**src/rtl/bar_level_meter.sv**
```systemverilog
// rtl/bar_level_meter.sv - four-channel peak-hold audio bar level meter
//
// Purpose: tracks the peak magnitude of a time-multiplexed stream of signed
// 8-bit samples per channel, and once per hline strobe turns those peaks into
// 4-bit bar levels with a peak hold followed by a linear decay.
//
// Ports:
//   clock         in   pixel clock
//   reset         in   asynchronous, active-high
//   ena           in   clock enable; all state frozen when low
//   sample_valid  in   sample/sample_ch valid this cycle
//   sample_ch     in   [1:0] channel index (0 -> s1 ... 3 -> s4)
//   sample        in   [7:0] signed two's-complement sample
//   hline         in   level-update strobe (1-cycle pulse)
//   s1..s4        out  [3:0] displayed bar level per channel
//   clip          out  [3:0] per-channel clip flag, bit n = channel n

module bar_level_meter #(
  parameter int HOLD_TICKS = 60,
  parameter int DECAY_DIV  = 8
) (
  input  logic       clock,
  input  logic       reset,
  input  logic       ena,
  input  logic       sample_valid,
  input  logic [1:0] sample_ch,
  input  logic [7:0] sample,
  input  logic       hline,
  output logic [3:0] s1,
  output logic [3:0] s2,
  output logic [3:0] s3,
  output logic [3:0] s4,
  output logic [3:0] clip
);

  localparam logic [7:0] HOLD_INIT = 8'(HOLD_TICKS);
  localparam logic [7:0] DIV_LAST  = 8'(DECAY_DIV - 1);

  logic [3:0] level_q [4];
  logic [3:0] level_d [4];
  logic [3:0] acc_q   [4];
  logic [3:0] acc_d   [4];
  logic [7:0] hold_q  [4];
  logic [7:0] hold_d  [4];
  logic [7:0] div_q, div_d;
  logic [3:0] clip_q, clip_d;

  logic [7:0] neg_sample;
  logic [7:0] abs_val;
  logic [3:0] mag;
  logic       clip_hit;
  logic       do_update;
  logic       do_sample;
  logic       dtick;

  // -128 has no positive 8-bit counterpart, so it saturates to 127.
  assign neg_sample = 8'(~sample + 8'd1);
  assign abs_val    = (sample == 8'h80) ? 8'd127 :
                      (sample[7] ? neg_sample : sample);
  assign mag        = abs_val[6:3];
  assign clip_hit   = (abs_val >= 8'd127);

  assign do_update  = ena & hline;
  assign do_sample  = ena & sample_valid;
  assign dtick      = (div_q == DIV_LAST);

  always_comb begin
    level_d = level_q;
    acc_d   = acc_q;
    hold_d  = hold_q;
    div_d   = div_q;
    clip_d  = clip_q;

    if (do_update) begin
      div_d = dtick ? 8'd0 : 8'(div_q + 8'd1);
      for (int n = 0; n < 4; n++) begin
        // An equal nonzero peak re-arms the hold; an empty interval never does.
        if ((acc_q[n] >= level_q[n]) && (acc_q[n] != 4'd0)) begin
          level_d[n] = acc_q[n];
          hold_d[n]  = HOLD_INIT;
        end else if (hold_q[n] != 8'd0) begin
          hold_d[n]  = 8'(hold_q[n] - 8'd1);
        end else if (dtick && (level_q[n] != 4'd0)) begin
          level_d[n] = 4'(level_q[n] - 4'd1);
        end
        acc_d[n] = 4'd0;
      end
      clip_d = 4'd0;
    end

    // Applied after the hline clear so a coincident sample lands in the
    // next interval instead of being dropped.
    if (do_sample) begin
      if (mag > acc_d[sample_ch]) begin
        acc_d[sample_ch] = mag;
      end
      clip_d[sample_ch] = clip_d[sample_ch] | clip_hit;
    end
  end

  always_ff @(posedge clock or posedge reset) begin
    if (reset) begin
      for (int n = 0; n < 4; n++) begin
        level_q[n] <= 4'd0;
        acc_q[n]   <= 4'd0;
        hold_q[n]  <= 8'd0;
      end
      div_q  <= 8'd0;
      clip_q <= 4'd0;
    end else begin
      level_q <= level_d;
      acc_q   <= acc_d;
      hold_q  <= hold_d;
      div_q   <= div_d;
      clip_q  <= clip_d;
    end
  end

  assign s1   = level_q[0];
  assign s2   = level_q[1];
  assign s3   = level_q[2];
  assign s4   = level_q[3];
  assign clip = clip_q;

endmodule

```
**config.mk**
```make
export PLATFORM = asap7
export DESIGN_NAME = bar_level_meter
export DESIGN_NICKNAME = d
export VERILOG_FILES = /design/src/rtl/bar_level_meter.sv
export SDC_FILE = /design/constraint.sdc
export NUM_CORES = 1
export LEC_CHECK = 0
export BUFFER_PORTS_ARGS = -buffer_cell BUFx2_ASAP7_75t_R
export CAP_MARGIN = 20
export CORE_ASPECT_RATIO = 0.6
export CORE_MARGIN = 0.5
export CORE_UTILIZATION = 60
export CORNER = BC
export CTS_BUF_LIST = BUFx8_ASAP7_75t_R
export DETAILED_ROUTE_END_ITERATION = 16
export PLACE_DENSITY = 0.81
export SLEW_MARGIN = 30
export SYNTH_ARGS = -nofsm -noshare
export SYNTH_HDL_FRONTEND = slang
export SYNTH_SLANG_ARGS = --single-unit
export TNS_END_PERCENT = 50
```
**constraint.sdc**
```tcl
# times in ps, capacitances in fF
create_clock -name clock -period 420 [get_ports clock]
set_clock_uncertainty 5 [all_clocks]
set_input_delay 126 -clock clock [delete_from_list [all_inputs] [get_ports clock]]
set_output_delay 126 -clock clock [all_outputs]
set_load 5 [all_outputs]
```
==> results of run 1 <==
-- cell type report --
cell class	count	area (um^2)	area share, %
flip-flops and latches	76	28.8	35.7
well taps	62	1.81	2.24
clock buffers	9	1.57	1.95
clock inverters	7	0.612	0.759
tie cells	76	3.32	4.12
multi-input cells	368	39.1	48.5
inverters	59	2.60	3.22
repair buffers	38	2.83	3.51
-- kinds of logic (layout without fill, tap and decap cells) --
group / after synthesis / count (layout) / share of synthesized area (%)
adders and majority gates: 2 / 2 / 0.361
AOI/OAI and AO/OA: 157 / 157 / 24.3
xor gates and xnor gates: 26 / 26 / 5.78
other: 1 / 76 / 0.0602
buffers and inverters: 78 / 113 / 6.44
DFF: 76 / 76 / 39.7
and+or+nand+nor: 183 / 183 / 23.4
-- critical path, cell delays in order --
cell     delay [ps]
BUFx2            29
INVx1            26
OA211x2          35
OA21x2           19
XOR2x2           19
OR4x1            25
OA211x2          52
NAND2x2          24
OA21x2           19
-- power groups by stage --
stage                     combinational, uW  sequential (uW)  clock [uW]
after CTS                               464              492         221
after floorplan                         418              480           0
after global routing                    484              501         228
final                                   465              492         219
after global placement                  455              493           0
after detailed placement                463              497           0
-- worst min-delay path by stage --
stage	endpoint	slack, ps	from	cells after the start
final	hold_q[2]	34	hold_q[2]	1
after global routing	hold_q[2]	35	hold_q[2]	1
after CTS	hold_q[5]	34	hold_q[5]	1
after detailed placement	hold_q[5]	34	hold_q[5]	1
after global placement	hold_q[2]	33	hold_q[2]	1
after floorplan	hold_q[2]	32	hold_q[2]	1
-- registers in the layout, summed over array words and instances (netlist names) --
| register | flops |
|---|---|
| s4 | 4 |
| div_q | 8 |
| s2 | 4 |
| s1 | 4 |
| s3 | 4 |
| clip | 4 |
| acc_q | 16 |
| hold_q | 32 |
-- placed cells by master, fill, tap and decap left out, drive strengths merged --
master and count:
AND2 32, AND3 42, AND4 10, AND5 1, AO21 42, AO22 11, AO221 2, AO32 14
AOI21 15, AOI211 4, AOI22 3, BUF 47, DFFASRHQN 76, INV 66, MAJ 2, NAND2 42
NAND3 2, NOR2 22, NOR3 2, OA21 31, OA211 13, OA22 2, OA31 1, OAI21 13
OAI22 6, OR2 10, OR3 12, OR4 6, OR5 2, TIEHI 76, XNOR2 10, XOR2 16
-- through the flow --
step | cells | hold slack [ps] | utilization [%] | instance area, um^2 | power (uW)
global placement | 679 | 33.2 | 66.3 | 78.5 | 948
finish | 695 | 33.8 | 68.1 | 80.7 | 1180
floorplan | 598 | 31.9 | - | 75.9 | 897
global route | 695 | 35.2 | 68.1 | 80.7 | 1210
CTS | 695 | 34.1 | 68.1 | 80.7 | 1180
detailed placement | 679 | 33.6 | 66.3 | 78.5 | 960
-- layer usage --
layer | share of wire (%) | up-vias | track usage [%]
M5 | 1.6 | 0 | 2.14
M3 | 48 | 339 | 22.2
M6 | 0 | 0 | 0
M4 | 11 | 36 | 3.39
M7 | 0 | - | 0
M1 | - | 1955 | -
M2 | 39 | 2893 | 29.7
==> run_results.csv, run 1 <==
group,metric,value,unit
status,outcome,"finished clean",
cells_and_area,area_delta_synth_final,11.0,%
setup_path,worstSetupPathType,"in2reg",
yosys,synth-seq-cells,76,
floorplanning,die_x,15.2,um
clocking,cts_tree,"done",
grt,grt_remaining_overflow,0,
cells_and_area,antenna_cells,0,
sta,tightest_slew,118,ps
sta,setup_slack,58.4,ps
setup_path,crit_fanout,20,
setup_path,reg2reg_depth,8,
yosys,avgSynthCellArea,0.139,um^2
yosys,synth-warning-count,1,
pwr,p_per_area,14600,nW/um^2
yosys,netlist_instances,523,
clocking,numCtsBuffers,9,
grt,grt_pass1_vias,4806,
yosys,synth.area.top_cells,"DFFASRHQNx1, AND3x1, NAND2x1",
yosys,seq_area_frac_synth,39.7,%
cells_and_area,nets,643,
place,gp_congestion,0.585,
clocking,clkTransAtPathRegs,14,ps
route,drc,0,
route,wl_m4,150,um
route,routed_wirelength,1310,um
route,num_vias,5223,
clocking,worstSkewPairLatency,41,ps
route,drt-vias-per-instance,7.52,
clocking,cts_htree_levels,3,
floorplanning,dieHeight,9.52,um
yosys,synthArstFlopShare,100,%
pwr,irDropWorstVdd,4060,uV
grt,grtUsageTotal,11.7,%
cells_and_area,drive_above_1_share,29.5,%
sta,fin_setup_tns,0,ps
cells_and_area,num-fill-cells,618,
sta,max_freq,2770,MHz
yosys,synth_top_area_share,39.7,%
grt,grt_max_degree,55,
sta,finalMaxSlewViolations,0,
setup_path,required,442,ps
clocking,clockBufferDepth,2,
route,ant_nets,0,
floorplanning,coreArea,118,um^2
clocking,cts_setup_buffers,0,
yosys,synth_area,72.7,um^2
pwr,comb_power_share,39.5,%
pwr,power.leakage,0.0441,uW
min_path,min_path_type,"reg2reg",
setup_path,endpoint,"acc_q[2]",
pwr,sw_frac_of_total,38.5,%
yosys,ys_top_cells_by_count,"DFFASRHQNx1, INVx1, AND3x1",
yosys,synth-main-ff-cell,"DFFASRHQNx1",
sta,setup_viol,0,
sta,slew-limit-headroom,63.2,%
route,drt-m2-wl,513,um
floorplanning,initial_core_util,61.4,%
pwr,pwr-share-seq,41.8,%
place,pre_cts_slack,24.5,ps
route,dr.pass1.iters,4,
sta,fin_crit_sh,86.1,%
grt,grt_pass1_wl,2180,um
setup_path,end_kind,"flip-flop",
clocking,numClockSinks,76,
place,dpl.hpwl,983,um
pwr,switching_power,453,uW
yosys,yosys.area.top_type,"DFFASRHQNx1",
route,wl_m3,623,um
sta,hold_violations,0,
setup_path,critical_path.startpoint,"sample_ch[1]",
route,drtIter0Drc,127,
route,wl_per_cell,1.88,um
job,drv_cap,0,
place,io_buffer_count,34,
setup_path,worstReg2RegEnd,"acc_q[3]",
setup_path,cp.arrival,383,ps
sta,rsz0062_at_grt,"no",
setup_path,startpoint_type,"primary input",
clocking,cts-root-buf,"BUFx8",
pwr,p_int,724,uW
floorplanning,core.rowCount,31,
yosys,synth.distinct_cells,44,
yosys,synth.most_common_cell,"DFFASRHQNx1",
pwr,clockPowerShare,18.6,%
floorplanning,dieArea,145,um^2
setup_path,rr_startpoint,"acc_q[10]",
sta,fin_crit,362,ps
floorplanning,pin_count,35,
setup_path,rrSetupSlack,138,ps
clocking,hold_buffers,0,
clocking,ctsResizeCount,0,
(Power assumes the default switching activity.)
==> run 2, diff against run 1 <==
--- a/config.mk
+++ b/config.mk
@@ -11,7 +11,7 @@
 export CORE_MARGIN = 0.5
 export CORE_UTILIZATION = 60
 export CORNER = BC
-export CTS_BUF_LIST = BUFx8_ASAP7_75t_R
+export CTS_BUF_LIST = BUFx4_ASAP7_75t_R BUFx8_ASAP7_75t_R
 export DETAILED_ROUTE_END_ITERATION = 16
 export PLACE_DENSITY = 0.81
 export SLEW_MARGIN = 30
==> run 2 against run 1 <==
Effect of this change: largest cell class unchanged; clock power fell by 23%; sequential power barely moved; count of clock-buffer cells in the layout did not move; critical endpoint unchanged; highest routed layer unchanged; worst hold slack got worse by 0.10 ps; largest power group unchanged; cell count did not move; routed wire length fell by 0.31%; via count rose by 0.27%.
==> run_results.csv, run 2 (synthesis results as in run 1) <==
group,metric,value,unit
sta,max_freq,2830,MHz
route,drt-vias-per-instance,7.54,
setup_path,critPathBufInv,2,
clocking,cts_tree,"done",
floorplanning,core.rowCount,31,
min_path,min_path_type,"reg2reg",
clocking,hold_buffers,0,
job,drv_cap,0,
sta,fin_crit_sh,84.2,%
setup_path,rr_startpoint,"acc_q[10]",
cells_and_area,nets,643,
setup_path,end_kind,"flip-flop",
clocking,cts_setup_buffers,0,
cells_and_area,final_cell_mix,"DFFASRHQNx1, TIEHIx1, INVx1",
route,dr.pass1.iters,3,
floorplanning,die_x,15.2,um
setup_path,cp.arrival,383,ps
route,drc,0,
cells_and_area,largest_register,"hold_q",
cells_and_area,largest_reg_flops,32,
route,drtIter0Drc,127,
setup_path,crit_fanout,20,
clocking,cts-root-buf,"BUFx4",
setup_path,path_delay_family,"compound AO/OA/AOI/OAI gates",
place,dpl.hpwl,983,um
sta,finalMaxSlewViolations,0,
cells_and_area,drive_above_1_share,29.5,%
route,routed_wirelength,1300,um
min_path,min_from,"hold_q[2]",
cells_and_area,antenna_cells,0,
grt,grt_max_degree,55,
setup_path,worst_path_max_delay_cell,"OA211x2",
clocking,numCtsBuffers,9,
min_path,hold_depth,1,
pwr,power,1120,uW
floorplanning,dieHeight,9.52,um
setup_path,required,449,ps
clocking,numClockSinks,76,
setup_path,rrSetupSlack,137,ps
sta,tightest_slew,119,ps
cells_and_area,multi_input_area,39.1,um^2
route,wl_per_cell,1.88,um
sta,slew-limit-headroom,63.0,%
place,io_buffer_count,34,
route,num_vias,5237,
setup_path,startpoint_type,"primary input",
sta,fin_crit,354,ps
floorplanning,dieArea,145,um^2
clocking,cts_htree_levels,3,
cells_and_area,reg_top3,"hold_q (32), acc_q (16), div_q (8)",
route,ant_nets,0,
clocking,worstSkewPairLatency,48,ps
sta,fin_setup_tns,0,ps
clocking,clockBufferDepth,2,
setup_path,cpPeakStageDelay,52,ps
sta,setup_viol,0,
pwr,power.leakage,0.0434,uW
status,outcome,"finished clean",
grt,grt_remaining_overflow,0,
floorplanning,initial_core_util,61.4,%
setup_path,worstReg2RegEnd,"acc_q[3]",
pwr,p_per_area,14100,nW/um^2
place,gp_congestion,0.585,
sta,whs,33.7,ps
clocking,ctsResizeCount,0,
setup_path,worstPathCellList,"BUFx2 -> INVx1 -> OA211x2 -> OA21x2 -> XOR2x2 -> OR4x1 -> OA211x2 -> NAND2x2 -> OA21x2",
sta,hold_violations,0,
floorplanning,pin_count,35,
grt,grtUsageTotal,11.6,%
min_path,hold_end,"hold_q[2]",
grt,grt_pass1_wl,2170,um
pwr,irDropWorstVdd,3840,uV
floorplanning,coreArea,118,um^2
cells_and_area,num-fill-cells,626,
cells_and_area,regArea,28.8,um^2
grt,grt_pass1_vias,4777,
sta,rsz0062_at_grt,"no",
setup_path,worstSetupPathType,"in2reg",
cells_and_area,area_delta_synth_final,10.1,%
setup_path,reg2reg_depth,8,
clocking,clkTransAtPathRegs,20,ps
==> run 2: worst register-to-register path, stage delays in order (launching register included) <==
cell and delay, ps:
DFFASRHQNx1 59, NOR2x1 15, AO21x1 17, AO32x1 28, XNOR2x1 21, OR4x1 26
OA211x2 52, NAND2x2 29, OA21x2 19
==> run 2: how the worst max path moves through the flow <==
stage                 startpoint        to  slack (ps)  cells past startpoint
global route        sample_ch[1]  acc_q[0]          64                      9
floorplan              sample[2]  acc_q[1]          73                      9
CTS                 sample_ch[1]  acc_q[2]          73                      9
finish              sample_ch[1]  acc_q[2]          66                      9
detailed placement  sample_ch[1]  acc_q[2]          24                      9
global placement    sample_ch[1]  acc_q[1]          31                      9
==> run 2: power breakdown <==
part	internal [uW]	switching, uW	leakage (uW)	total, uW
Combinational	237	228	0.0335	465
Sequential	378	112	0.00878	490
Clock	62.1	107	0.00114	169
==> run 2: cell type report <==
| class | instances | share of cell area, % |
|---|---|---|
| Multi-Input combinational cell | 368 | 48.9 |
| Sequential cell | 76 | 36.0 |
| Tie cell | 76 | 4.15 |
| Timing Repair Buffer | 38 | 3.53 |
| Inverter | 59 | 3.24 |
| Tap cell | 62 | 2.26 |
| Clock buffer | 9 | 1.15 |
| Clock inverter | 7 | 0.765 |
==> run 2: per-stage QoR <==
step	util (%)	cells	cell area, um^2	worst slack, ps
finish	67.6	695	80.0	66.2
global route	67.6	695	80.0	64.3
CTS	67.6	695	80.0	73.2
detailed placement	66.3	679	78.5	24.5
global placement	66.3	679	78.5	30.8
floorplan	-	598	75.9	73.4
==> run 2: metal layers <==
metal	up-vias	GRT usage, %	wire length, um	part of all wire [%]
M6	0	0	0	0
M3	343	21.9	620	48
M2	2908	29.6	515	39
M7	-	0	0	0
M5	0	1.96	19	1.5
M1	1955	-	-	-
M4	31	3.50	148	11
